[src/rtl/sumador_pkg.sv]
// Shared types and helpers for the sumador arithmetic library.
// Holds the sequential adder FSM states and an index-width helper.
package sumador_pkg;

    typedef enum logic [1:0] {
        IDLE = 2'd0,
        CALC = 2'd1,
        DONE = 2'd2
    } estado_t;

    // Width of a chunk index; never narrower than one bit.
    function automatic int idx_width(input int num_chunks);
        return (num_chunks > 1) ? $clog2(num_chunks) : 1;
    endfunction

endpackage

[src/rtl/sumador_secuencial_if.sv]
// Handshake and operand/result bundle of the sequential adder.
// master drives requests, slave is the adder itself.
interface sumador_secuencial_if #(
    parameter int NUM_BITS = 16
);
    logic                start;
    logic                resta;
    logic                Cin;
    logic [NUM_BITS-1:0] A;
    logic [NUM_BITS-1:0] B;
    logic                ready;
    logic                done;
    logic [NUM_BITS-1:0] S;
    logic                C;
    logic                V;
    logic                N;
    logic                Z;

    modport master (
        output start, resta, Cin, A, B,
        input  ready, done, S, C, V, N, Z
    );

    modport slave (
        input  start, resta, Cin, A, B,
        output ready, done, S, C, V, N, Z
    );
endinterface

[src/rtl/sumador.sv]
// Combinational ripple adder with carry-out and signed overflow.
// Used as the per-slice datapath of the sequential adder.
module sumador #(
    parameter int NUM_BITS = 4
) (
    input  logic [NUM_BITS-1:0] A,
    input  logic [NUM_BITS-1:0] B,
    input  logic                Cin,
    output logic [NUM_BITS-1:0] S,
    output logic                C,
    output logic                V
);
    logic [NUM_BITS-2:0] low_s;
    logic                c_msb;
    logic                s_msb;

    // Lower bits first so the carry into the MSB is visible for V.
    assign {c_msb, low_s} = {1'b0, A[NUM_BITS-2:0]}
                          + {1'b0, B[NUM_BITS-2:0]}
                          + {{(NUM_BITS-1){1'b0}}, Cin};

    assign {C, s_msb} = {1'b0, A[NUM_BITS-1]}
                      + {1'b0, B[NUM_BITS-1]}
                      + {1'b0, c_msb};

    assign S = {s_msb, low_s};
    assign V = c_msb ^ C;
endmodule

[src/rtl/sumador_secuencial.sv]
// Multi-cycle adder/subtractor: CHUNK_BITS per clock, registered carry.
// Result and N/Z/C/V flags are committed together when the last slice lands.
module sumador_secuencial
    import sumador_pkg::*;
#(
    parameter int NUM_BITS   = 16,
    parameter int CHUNK_BITS = 4
) (
    input logic                clk,
    input logic                rst,
    sumador_secuencial_if.slave bus
);
    localparam int NUM_CHUNKS = NUM_BITS / CHUNK_BITS;
    localparam int KW         = idx_width(NUM_CHUNKS);
    localparam logic [KW-1:0] K_LAST = KW'(NUM_CHUNKS - 1);

    estado_t             st_q, st_d;
    logic [NUM_BITS-1:0] a_q, a_d;
    logic [NUM_BITS-1:0] b_q, b_d;
    logic [NUM_BITS-1:0] sh_q, sh_d;
    logic [NUM_BITS-1:0] s_q, s_d;
    logic [KW-1:0]       k_q, k_d;
    logic                cy_q, cy_d;
    logic                c_q, c_d;
    logic                v_q, v_d;
    logic                n_q, n_d;
    logic                z_q, z_d;

    logic [CHUNK_BITS-1:0] a_sl, b_sl, sl_s;
    logic                  sl_c, sl_v;
    logic                  rdy;
    logic                  acc;

    assign rdy = (st_q == IDLE) || (st_q == DONE);
    assign acc = bus.start && rdy;

    // Pick the operand slice addressed by the chunk index.
    always_comb begin
        a_sl = '0;
        b_sl = '0;
        for (int i = 0; i < NUM_CHUNKS; i++) begin
            if (k_q == KW'(i)) begin
                a_sl = a_q[i*CHUNK_BITS +: CHUNK_BITS];
                b_sl = b_q[i*CHUNK_BITS +: CHUNK_BITS];
            end
        end
    end

    sumador #(
        .NUM_BITS(CHUNK_BITS)
    ) u_slice (
        .A  (a_sl),
        .B  (b_sl),
        .Cin(cy_q),
        .S  (sl_s),
        .C  (sl_c),
        .V  (sl_v)
    );

    // Next-state logic: slice accumulation, commit and request acceptance.
    always_comb begin
        st_d = st_q;
        a_d  = a_q;
        b_d  = b_q;
        sh_d = sh_q;
        s_d  = s_q;
        k_d  = k_q;
        cy_d = cy_q;
        c_d  = c_q;
        v_d  = v_q;
        n_d  = n_q;
        z_d  = z_q;

        unique case (st_q)
            IDLE: st_d = IDLE;
            CALC: begin
                for (int i = 0; i < NUM_CHUNKS; i++) begin
                    if (k_q == KW'(i)) begin
                        sh_d[i*CHUNK_BITS +: CHUNK_BITS] = sl_s;
                    end
                end
                cy_d = sl_c;
                k_d  = k_q + 1'b1;
                if (k_q == K_LAST) begin
                    st_d = DONE;
                    k_d  = '0;
                    s_d  = sh_d;
                    c_d  = sl_c;
                    v_d  = sl_v;
                    n_d  = sh_d[NUM_BITS-1];
                    z_d  = (sh_d == '0);
                end
            end
            DONE: st_d = IDLE;
            default: st_d = IDLE;
        endcase

        // Subtraction is A + ~B + ~Cin, so B and the carry are folded here.
        if (acc) begin
            st_d = CALC;
            k_d  = '0;
            a_d  = bus.A;
            b_d  = bus.resta ? ~bus.B : bus.B;
            cy_d = bus.resta ? ~bus.Cin : bus.Cin;
        end
    end

    // State and datapath registers with synchronous reset.
    always_ff @(posedge clk) begin
        if (rst) begin
            st_q <= IDLE;
            a_q  <= '0;
            b_q  <= '0;
            sh_q <= '0;
            s_q  <= '0;
            k_q  <= '0;
            cy_q <= 1'b0;
            c_q  <= 1'b0;
            v_q  <= 1'b0;
            n_q  <= 1'b0;
            z_q  <= 1'b0;
        end else begin
            st_q <= st_d;
            a_q  <= a_d;
            b_q  <= b_d;
            sh_q <= sh_d;
            s_q  <= s_d;
            k_q  <= k_d;
            cy_q <= cy_d;
            c_q  <= c_d;
            v_q  <= v_d;
            n_q  <= n_d;
            z_q  <= z_d;
        end
    end

    assign bus.ready = rdy;
    assign bus.done  = (st_q == DONE);
    assign bus.S     = s_q;
    assign bus.C     = c_q;
    assign bus.V     = v_q;
    assign bus.N     = n_q;
    assign bus.Z     = z_q;
endmodule

[src/flat_wrapper.sv]
// flat-port wrapper written by rule: the top's interface ports become plain ports
module sumador_secuencial_flat import sumador_pkg::*;
#(
    parameter int NUM_BITS   = 16,
    parameter int CHUNK_BITS = 4
)
  (clk, rst, bus_start, bus_resta, bus_Cin, bus_A, bus_B, bus_ready, bus_done, bus_S, bus_C, bus_V, bus_N, bus_Z);
  sumador_secuencial_if #(.NUM_BITS(NUM_BITS)) bus_i ();
  input logic clk;
  input logic rst;
  input wire logic [$bits(bus_i.start)-1:0] bus_start;
  input wire logic [$bits(bus_i.resta)-1:0] bus_resta;
  input wire logic [$bits(bus_i.Cin)-1:0] bus_Cin;
  input wire logic [$bits(bus_i.A)-1:0] bus_A;
  input wire logic [$bits(bus_i.B)-1:0] bus_B;
  output wire logic [$bits(bus_i.ready)-1:0] bus_ready;
  output wire logic [$bits(bus_i.done)-1:0] bus_done;
  output wire logic [$bits(bus_i.S)-1:0] bus_S;
  output wire logic [$bits(bus_i.C)-1:0] bus_C;
  output wire logic [$bits(bus_i.V)-1:0] bus_V;
  output wire logic [$bits(bus_i.N)-1:0] bus_N;
  output wire logic [$bits(bus_i.Z)-1:0] bus_Z;
  assign bus_i.start = bus_start;
  assign bus_i.resta = bus_resta;
  assign bus_i.Cin = bus_Cin;
  assign bus_i.A = bus_A;
  assign bus_i.B = bus_B;
  assign bus_ready = bus_i.ready;
  assign bus_done = bus_i.done;
  assign bus_S = bus_i.S;
  assign bus_C = bus_i.C;
  assign bus_V = bus_i.V;
  assign bus_N = bus_i.N;
  assign bus_Z = bus_i.Z;
  sumador_secuencial #(.NUM_BITS(NUM_BITS), .CHUNK_BITS(CHUNK_BITS)) u_core (.clk(clk), .rst(rst), .bus(bus_i));
endmodule
[config.mk]
export PLATFORM = asap7
export DESIGN_NAME = sumador_secuencial_flat
export DESIGN_NICKNAME = d
export VERILOG_FILES = /design/src/rtl/sumador_pkg.sv /design/src/rtl/sumador_secuencial_if.sv /design/src/rtl/sumador.sv /design/src/rtl/sumador_secuencial.sv /design/src/flat_wrapper.sv
export SDC_FILE = /design/constraint.sdc
export NUM_CORES = 1
export LEC_CHECK = 0
export ABC_AREA = 1
export BUFFER_PORTS_ARGS = -buffer_cell BUFx4_ASAP7_75t_R
export CORE_ASPECT_RATIO = 1.75
export CORE_MARGIN = 1.2
export CORE_UTILIZATION = 58
export CORNER = WC
export DETAILED_ROUTE_END_ITERATION = 6
export PLACE_DENSITY = 0.91
export SLEW_MARGIN = 10
export SYNTH_ARGS = -nofsm -noshare
export SYNTH_HDL_FRONTEND = slang
export SYNTH_SLANG_ARGS = --single-unit
[constraint.sdc]
# times in ps, capacitances in fF
create_clock -name clk -period 1080 [get_ports clk]
set_input_delay 54 -clock clk [delete_from_list [all_inputs] [get_ports clk]]
set_output_delay 54 -clock clk [all_outputs]
set_load 2 [all_outputs]
==> flow_summary.toml, run 1 <==
[sta]
finClkSkew_ps = 6.102
slew_headroom_pct = 25.97
min_period_over_period_pct = 84.27
worst_pin_slew_ps = 236.9
grt_setup_unrepaired = "false"
hold-worst-slack_ps = 8.333
finalSetupTns_ps = 0
hold_viol_final = 0
finalMaxSlewViolations = 0
report.final.setup_viol = 0
max_clock_freq_mhz = 1099
fin_crit_ps = 910.1
setup_slack_ps = 169.9

[clock_tree]
numCtsBuffers = 9
clockBufferDepth = 2
cts.clk_slew.worst_paths_ps = 34
cts_hold_buf = 0
post_cts_resize_count = 0
insertion_delay_ps = 91
cts_sinks = 71
postCtsSetupRepairBufs = 0
clockRootBuffer = "BUFx4"
tritoncts = "built"
htreeDepth = 3

[synth]
synth_cells = 451
netlist.area_leader.share_pct = 36.28
synth_compound_area_share_pct = 26.52
syn_nets = 491
synthXorXnorAreaFrac_pct = 4.778
synth-simple-area-share_pct = 19.01
ys_ff_latch = 71
ys_types = 35
synth_area_leaders = "DFFHQNx1 (36%), OA21x2 (6.4%), BUFx2 (6.1%)"
synth_top_cell_by_area = "DFFHQNx1"
avgSynthCellArea_sq_um = 0.1265
synthArstFlopShare_pct = 0
synth_comb_area_leader = "compound AO/OA/AOI/OAI gates"
synth_ff_type = "DFFHQNx1"
yosys_warnings = 1
ys_seq_area_share_pct = 36.28
synthAdderAreaFrac_pct = 1.073
synth.cell_area_sq_um = 57.07

[routing]
wl_mm = 1.013
routed-via-count = 3566
ant_nets = 0
wl_per_cell_um = 1.777
via_per_inst = 6.256
drtPass1Iterations = 3
drt_iter0_drc = 49
drc = 0

[layout]
layout.nets = 510
area_growth_syn_to_layout_pct = 11.29
fillers = 474
drive_gt1_share_pct = 38.82
antenna_cells = 0
fin_cells = 570

[die]
num_rows = 48
coreArea_sq_um = 96.58
dieArea_sq_um = 153.6
die_w_um = 9.898
initial_core_util_pct = 59.09
ios = 59
die_y_um = 15.52

[run_status]
run_status = "complete, no violations"

[job]
drv_cap = 0

[placement]
dp.cells = 555
gp_congestion = 0.5588
port_buffers = 58
place_ws_ps = 183.6
dp_hpwl_um = 802.7

[power]
ir_worst_vdd_uv = 705.7
p_leak_nw = 821.1
cellPowerDensity_nw_per_um2 = 2254

[grt]
grt_start_max_net_pins = 49
track_usage_pct = 8.526
grt_pass1_wl_mm = 1.675
grt_pass1_vias = 3575
grt.overflow.total = 0

[critical_path]
start_kind = "register"
path_max_fanout = 12
cp_data_required_time_ps = 1165
cp.arrival_ps = 995
crit_path_end_kind = "register"
worst-setup-path-type = "register to register"

[hold_path]
hold_class = "primary input to register"
[synthesized netlist by cell type (all sizes together) (5+ instances only)]
library cell and n:
BUF 56, XOR2 5, AOI21 30, DFFHQN 71
OA211 18, NAND2 38, NOR2 40, XNOR2 12
AO32 9, AO21 25, AND2 17, INV 54
OAI21 11, OA21 36
[worst max-delay path, stage by stage, from the launching register on]
cell	delay [ps]
DFFHQNx1	160
INVx4	49
NOR2x1	29
BUFx2	64
AO221x1	64
FAx1	78
AOI21x1	38
OAI21x1	39
INVx2	25
FAx1	75
INVx1	53
NOR2x1	37
AOI21x1	32
NOR2x1	28
NAND2x1	26
NOR2x1	20
NAND2x1	21
AOI21x1	19
NAND2x1	26
OAI21x1	16
[power breakdown]
group	internal (mW)	switching, mW	leakage, nW
Combinational	0.0141	0.0163	599
Sequential	0.0654	0.00273	190
Clock	0.0237	0.0202	32.4
Total	0.103	0.0392	821
[cell families after synthesis]
family	Yosys count
buffers and inverters	110
and+or+nand+nor	112
DFF	71
AOI/OAI and AO/OA	138
adders and majority gates	3
xor gates and xnor gates	17
[stage by stage]
stage / utilization [%] / area (sq um) / power [mW]
finish: 65.76 / 63.51 / 0.1431
global route: 65.76 / 63.51 / 0.1466
CTS: 65.76 / 63.51 / 0.1433
detailed placement: 63.86 / 61.67 / 0.1014
global placement: 63.86 / 61.67 / 0.1010
floorplan: - / 57.07 / 0.09735
[final cells by class]
cell class	instances	area [sq um]	share of cell area, %
Sequential cell	71	20.70	32.60
Timing Repair Buffer	64	6.357	10.01
Multi-Input combinational cell	270	29.32	46.17
Inverter	54	2.493	3.926
Clock buffer	14	1.764	2.778
Clock inverter	1	0.07290	0.1148
Tap cell	96	2.799	4.408
[cell usage in the layout (no fill, tap or decap), types with 4 or more instances in the layout]
cell type  netlist  final
AND2x2          17     17
NAND3x1          4      4
OR4x1            4      4
INVx2            2      4
XOR2x2           5      5
AO21x1          25     25
DFFHQNx1        71     71
NAND2x1         35     35
OA21x2          36     36
NOR2x1          36     36
OAI21x1         11     11
BUFx2           48      6
AO32x1           9      9
NOR2x2           4      4
AOI21x1         30     30
NOR3x1           4      4
XNOR2x2         12     12
INVx1           50     48
OA211x2         18     18
BUFx4            0     67
[sequential cells by signal, indices dropped and copies added, names as in the netlist]
name	count
u_core.bus.V	1
u_core.b_q	16
u_core.st_q	2
u_core.a_q	16
u_core.bus.C	1
u_core.bus.S	16
u_core.k_q	2
u_core.bus.Z	1
u_core.cy_q	1
u_core.sh_q	15
[metal layers]
layer	GRT usage, %	wire, um
M2	15.19	312
M3	19.95	598
M4	2.474	58
M5	3.350	44
M6	0	0
M7	0	0
[path summary, 6_finish.rpt]
kind	depth (start not counted)	startpoint	to	slack [ps]
max reg2reg	19	u_core.k_q[1]	u_core.bus.Z	170
min	3	bus_A[5]	u_core.a_q[5]	8
min reg2reg	1	u_core.a_q[5]	u_core.a_q[5]	81
max	19	u_core.k_q[1]	u_core.bus.Z	170
No activity file was read; power rests on OpenSTA's default activity.
==> run 2: changes to the inputs <==
- ABC_AREA: 1 -> 0
- clock period: 1080 -> 930 ps (I/O delays scaled with it)
==> run 2 against run 1 <==
Effect of this change:
- power is 13% higher
- design area is 4.7% lower
- hold slack better by 6.7 ps
- maximum frequency is 1.9% higher
- largest power group unchanged
- critical endpoint unchanged
- core utilization is 0.82 points lower
- largest cell class unchanged
==> flow_summary.toml, run 2 <==
[clock_tree]
post_cts_resize_count = 0
cts_sinks = 68
numCtsBuffers = 9
clockRootBuffer = "BUFx4"
insertion_delay_ps = 91
tritoncts = "built"
cts.clk_slew.worst_paths_ps = 31
postCtsSetupRepairBufs = 0
clockBufferDepth = 2
htreeDepth = 3
cts_hold_buf = 1

[layout]
final_common_cell = "OA211x2"
drive_gt1_share_pct = 45.55
final_cell_mix = "OA211x2 (69), BUFx4 (67), DFFHQNx1 (67)"
layout.nets = 496
antenna_cells = 0
fillers = 479
final_util_pct = 64.94
fin_cells = 555
stdcell_area_sq_um = 60.52
area_growth_syn_to_layout_pct = 8.836

[critical_path]
worst-setup-path-type = "register to register"
crit_top_cell = "OA211x2"
crit_buf_inv = 1
cp_data_required_time_ps = 1003
timing.rr.start = "u_core.k_q[0]"
path_cells = "BUFx2, NAND2x1, OA211x2, NOR2x1, MAJx2, OAI21x1, AND2x2, FAx1, AND2x2, AND5x1, OA211x2, AND4x1, OA211x2, AO21x2"
crit_family = "simple AND/OR/NAND/NOR gates"
cp.arrival_ps = 966
crit_path_end_kind = "register"
slowest_delay_ps = 141
start_kind = "register"
critPathLaunch = "u_core.k_q[0]"
cp_slowest_cell = "FAx1"
path_max_fanout = 22

[sta]
finalMaxSlewViolations = 0
worst_pin_slew_ps = 270.4
grt_setup_unrepaired = "false"
fin_crit_ps = 892.9
max_clock_freq_mhz = 1120
report.final.setup_viol = 0
slew_headroom_pct = 15.50
finalSetupTns_ps = 0
setup_slack_ps = 37.09
finClkSkew_ps = 6.519
hold_viol_final = 0
min_period_over_period_pct = 96.01

[power]
p_sw_share_pct = 26.49
p_leak_nw = 777.7
p_int_mw = 0.1183
pwr-share-comb_pct = 23.5
power.switching_mw = 0.04291
ir_worst_vdd_uv = 692.1
cellPowerDensity_nw_per_um2 = 2676
clockPowerShare_pct = 29.5
p_seq_share_pct = 47.1

[die]
die_y_um = 15.35
coreArea_sq_um = 93.20
num_rows = 47
initial_core_util_pct = 59.67
dieArea_sq_um = 150.5
die_w_um = 9.801
ios = 59

[placement]
dp.cells = 538
port_buffers = 58
placed_area_sq_um = 58.71
dp_hpwl_um = 733.6
gp_congestion = 0.5261
place_ws_ps = 48.32

[hold_path]
hold_class = "primary input to register"
hp-start = "bus_A[9]"

[routing]
wl_um = 931
drt_iter0_drc = 95
drtPass1Iterations = 3
routed-via-count = 3527
m4_wirelength_um = 62
drt-m2-wl_um = 294
wl_per_cell_um = 1.677
ant_nets = 0
wl_m3_um = 529
drc = 0
via_per_inst = 6.355

[run_status]
run_status = "complete, no violations"

[grt]
grt_pass1_wl_mm = 1.560
grt.overflow.total = 0
track_usage_pct = 8.056
grt_start_max_net_pins = 59
grt_pass1_vias = 3476

[synth]
ys_ff_latch = 68
synth_top_cell_by_area = "DFFHQNx1"
ys_top_cells_by_count = "BUFx2 (81), OA211x2 (69), DFFHQNx1 (68)"
ys_seq_area_share_pct = 35.66
ys_types = 27
synth_area_leaders = "DFFHQNx1 (36%), OA211x2 (14%), BUFx2 (11%)"
yosys_warnings = 1
synthArstFlopShare_pct = 0
synth_most_common_cell = "BUFx2"
netlist.area_leader.share_pct = 35.66
synth_ff_type = "DFFHQNx1"
synth_cells = 461
synth.cell_area_sq_um = 55.61
syn_nets = 501
avgSynthCellArea_sq_um = 0.1206

[job]
drv_cap = 0
==> run 2: worst reg2reg max path: stages (launching register included) <==
cell	delay, ps
DFFHQNx2	131
BUFx2	99
NAND2x1	29
OA211x2	59
NOR2x1	32
MAJx2	45
OAI21x1	24
AND2x2	40
FAx1	141
AND2x2	61
AND5x1	61
OA211x2	41
AND4x1	45
OA211x2	40
AO21x2	30
==> run 2: layout make-up <==
| type | instances | area (sq um) | area share (%) |
|---|---|---|---|
| flip-flops and latches | 68 | 19.84 | 32.79 |
| clock buffers | 16 | 1.735 | 2.867 |
| multi-input cells | 259 | 27.38 | 45.24 |
| well taps | 94 | 2.741 | 4.529 |
| inverters | 51 | 2.245 | 3.710 |
| repair buffers | 67 | 6.576 | 10.86 |
==> run 2: kinds of logic after synthesis <==
family	share of synthesized area, %
AO/OA/AOI/OAI	22.16
XOR/XNOR	5.768
adder cells (fa/ha/maj)	1.337
flip-flops	35.66
AND/OR/NAND/NOR	19.98
buffers and inverters	15.10
==> run 2: path summary, 6_finish.rpt <==
kind	endpoint	cells after the start	slack, ps
worst max-delay path	u_core.bus.Z	14	37
worst min register to register	u_core.bus.S[0]	1	77
worst max register to register	u_core.bus.Z	14	37
worst min-delay path	u_core.a_q[9]	2	15
==> run 2: metrics by stage <==
step	total power, mW	hold slack, ps
after floorplan	0.1130	56.62
after global placement	0.1156	76.07
after detailed placement	0.1164	77.73
after CTS	0.1618	12.29
after global routing	0.1663	7.921
final	0.1620	14.99
==> run 2: layer usage <==
metal	vias up	global-route usage [%]	share of wire [%]
M4	41	2.387	6.7
M3	173	18.67	57
M1	1463	-	-
M6	0	0	0
M7	-	0	0
M2	1850	14.10	32
M5	0	3.674	4.7
==> run 2: power by group through the flow <==
stage | registers [mW] | logic [mW] | clock network (mW)
after floorplan | 0.0780 | 0.0349 | 0
after global placement | 0.0787 | 0.0369 | 0
after detailed placement | 0.0787 | 0.0377 | 0
after CTS | 0.0763 | 0.0378 | 0.0478
after global routing | 0.0764 | 0.0397 | 0.0502
final | 0.0762 | 0.0380 | 0.0477
==> run 3: changes to the inputs <==
- CORE_UTILIZATION: 58 -> 35
- CTS_BUF_LIST: default -> BUFx8_ASAP7_75t_R
- PLACE_DENSITY: 0.91 -> 0.64
==> run 3 against run 2 <==
Effect of this change:
- clock skew decreased by 2.2 ps
- critical path type unchanged
- highest routed layer unchanged
- first-iteration DRC count decreased by 1.1%
- sequential share of layout area decreased by 0.65 points
- sequential power increased by 0.8%
- routed wire length increased by 7.0%
- via count increased by 0.34%
- power increased by 3.8%
- design area increased by 2.0%
==> flow_summary.toml, run 3 (synthesized netlist as in run 2, its figures left out) <==
[run_status]
run_status = "complete, no violations"

[job]
drv_cap = 0

[critical_path]
cp.arrival_ps = 959
timing.rr.end = "u_core.bus.Z"
timing.rr.start = "u_core.k_q[0]"
worst-setup-path-type = "register to register"
start_kind = "register"
rr_worst_depth = 14
rrSetupSlack_ps = 28
cp_data_required_time_ps = 987
path_max_fanout = 23
crit_path_end_kind = "register"

[power]
cellPowerDensity_nw_per_um2 = 2722
p_leak_nw = 786.4
ir_worst_vdd_uv = 755.0

[clock_tree]
insertion_delay_ps = 76
postCtsSetupRepairBufs = 0
clockBufferDepth = 2
htreeDepth = 3
cts_sinks = 68
post_cts_resize_count = 0
cts_hold_buf = 0
tritoncts = "built"
clockRootBuffer = "BUFx8"
cts.clk_slew.worst_paths_ps = 21
numCtsBuffers = 9

[layout]
area_growth_syn_to_layout_pct = 11.04
final_common_cell = "OA211x2"
final_util_pct = 39.67
antenna_cells = 0
final_cell_mix = "OA211x2 (69), DFFHQNx1 (67), NAND2x1 (59)"
drive_gt1_share_pct = 44.81
layout.nets = 497

[placement]
dp_hpwl_um = 761.8
place_ws_ps = 34.46
gp_congestion = 0.5889
port_buffers = 58

[routing]
via_per_inst = 6.060
drt-m2-wl_um = 348
wl_um = 996
routed-via-count = 3539
drt_iter0_drc = 94
ant_nets = 0
drc = 0
drtPass1Iterations = 4
wl_m3_um = 536
m4_wirelength_um = 63
wl_per_cell_um = 1.705

[sta]
report.final.setup_viol = 0
worst_pin_slew_ps = 242.0
finalMaxSlewViolations = 0
setup_slack_ps = 27.82
hold-worst-slack_ps = 17.15
slew_headroom_pct = 24.38
fin_crit_ps = 902.2
finClkSkew_ps = 4.318
max_clock_freq_mhz = 1108
hold_viol_final = 0
min_period_over_period_pct = 97.01
grt_setup_unrepaired = "false"
finalSetupTns_ps = 0

[grt]
grt_pass1_wl_mm = 1.569
grt_start_max_net_pins = 58
grt.overflow.total = 0
grt_pass1_vias = 3401
track_usage_pct = 5.454

[die]
dieArea_sq_um = 227.5
initial_core_util_pct = 35.73
die_y_um = 19.07
die_w_um = 11.93
ios = 59
num_rows = 61
coreArea_sq_um = 155.6

[hold_path]
min_delay_path_depth = 2
hp-start = "rst"
hold_end = "u_core.bus.S[13]"
hold_class = "primary input to register"
run 3: changes by cell type in the layout (fill, tap and decap cells not counted), sizes merged:
cell	change
INV	+6
BUF	-5
run 3: power breakdown:
group / switching [mW] / internal (mW)
Combinational: 0.0174 / 0.0204
Sequential: 0.00309 / 0.0735
Clock: 0.0234 / 0.0295
run 3: area by class of cell:
type / count / area [sq um]
clock inverters: 6 / 0.2916
well taps: 122 / 3.558
repair buffers: 68 / 6.678
multi-input cells: 259 / 27.38
clock buffers: 10 / 1.750
fillers: 801 / 93.90
flip-flops and latches: 68 / 19.84
inverters: 51 / 2.245
run 3: how the worst max path moves through the flow:
stage	from	end
2_1_floorplan	u_core.k_q[0]	u_core.bus.Z
3_3_place_gp	u_core.k_q[0]	u_core.bus.Z
3_5_place_dp	u_core.k_q[0]	u_core.bus.Z
4_1_cts	u_core.k_q[0]	u_core.bus.Z
5_1_grt	u_core.k_q[0]	u_core.bus.Z
6_report	u_core.k_q[0]	u_core.bus.Z
run 3: layer usage:
layer | global-route usage (%) | vias to the layer above | part of all wire (%)
M1 | - | 1465 | -
M2 | 10.32 | 1908 | 35
M3 | 11.86 | 122 | 54
M4 | 1.675 | 44 | 6.3
M5 | 2.568 | 0 | 4.6
M6 | 0 | 0 | 0
M7 | 0 | - | 0
run 3: critical path: stages, from the launching register on:
cell,delay (ps)
DFFHQNx2,151
BUFx3,90
NAND2x1,21
OA211x2,58
NOR2x1,32
MAJx2,44
OAI21x1,22
AND2x2,39
FAx1,140
AND2x2,61
AND5x1,61
OA211x2,41
AND4x1,45
OA211x2,40
AO21x2,30
run 3: stage by stage:
step | cell area, sq um | power [mW] | std cells
2_1_floorplan | 55.61 | 0.1130 | 461
3_3_place_gp | 59.56 | 0.1162 | 566
3_5_place_dp | 59.56 | 0.1165 | 566
4_1_cts | 61.60 | 0.1680 | 582
5_1_grt | 61.75 | 0.1731 | 584
6_report | 61.75 | 0.1681 | 584
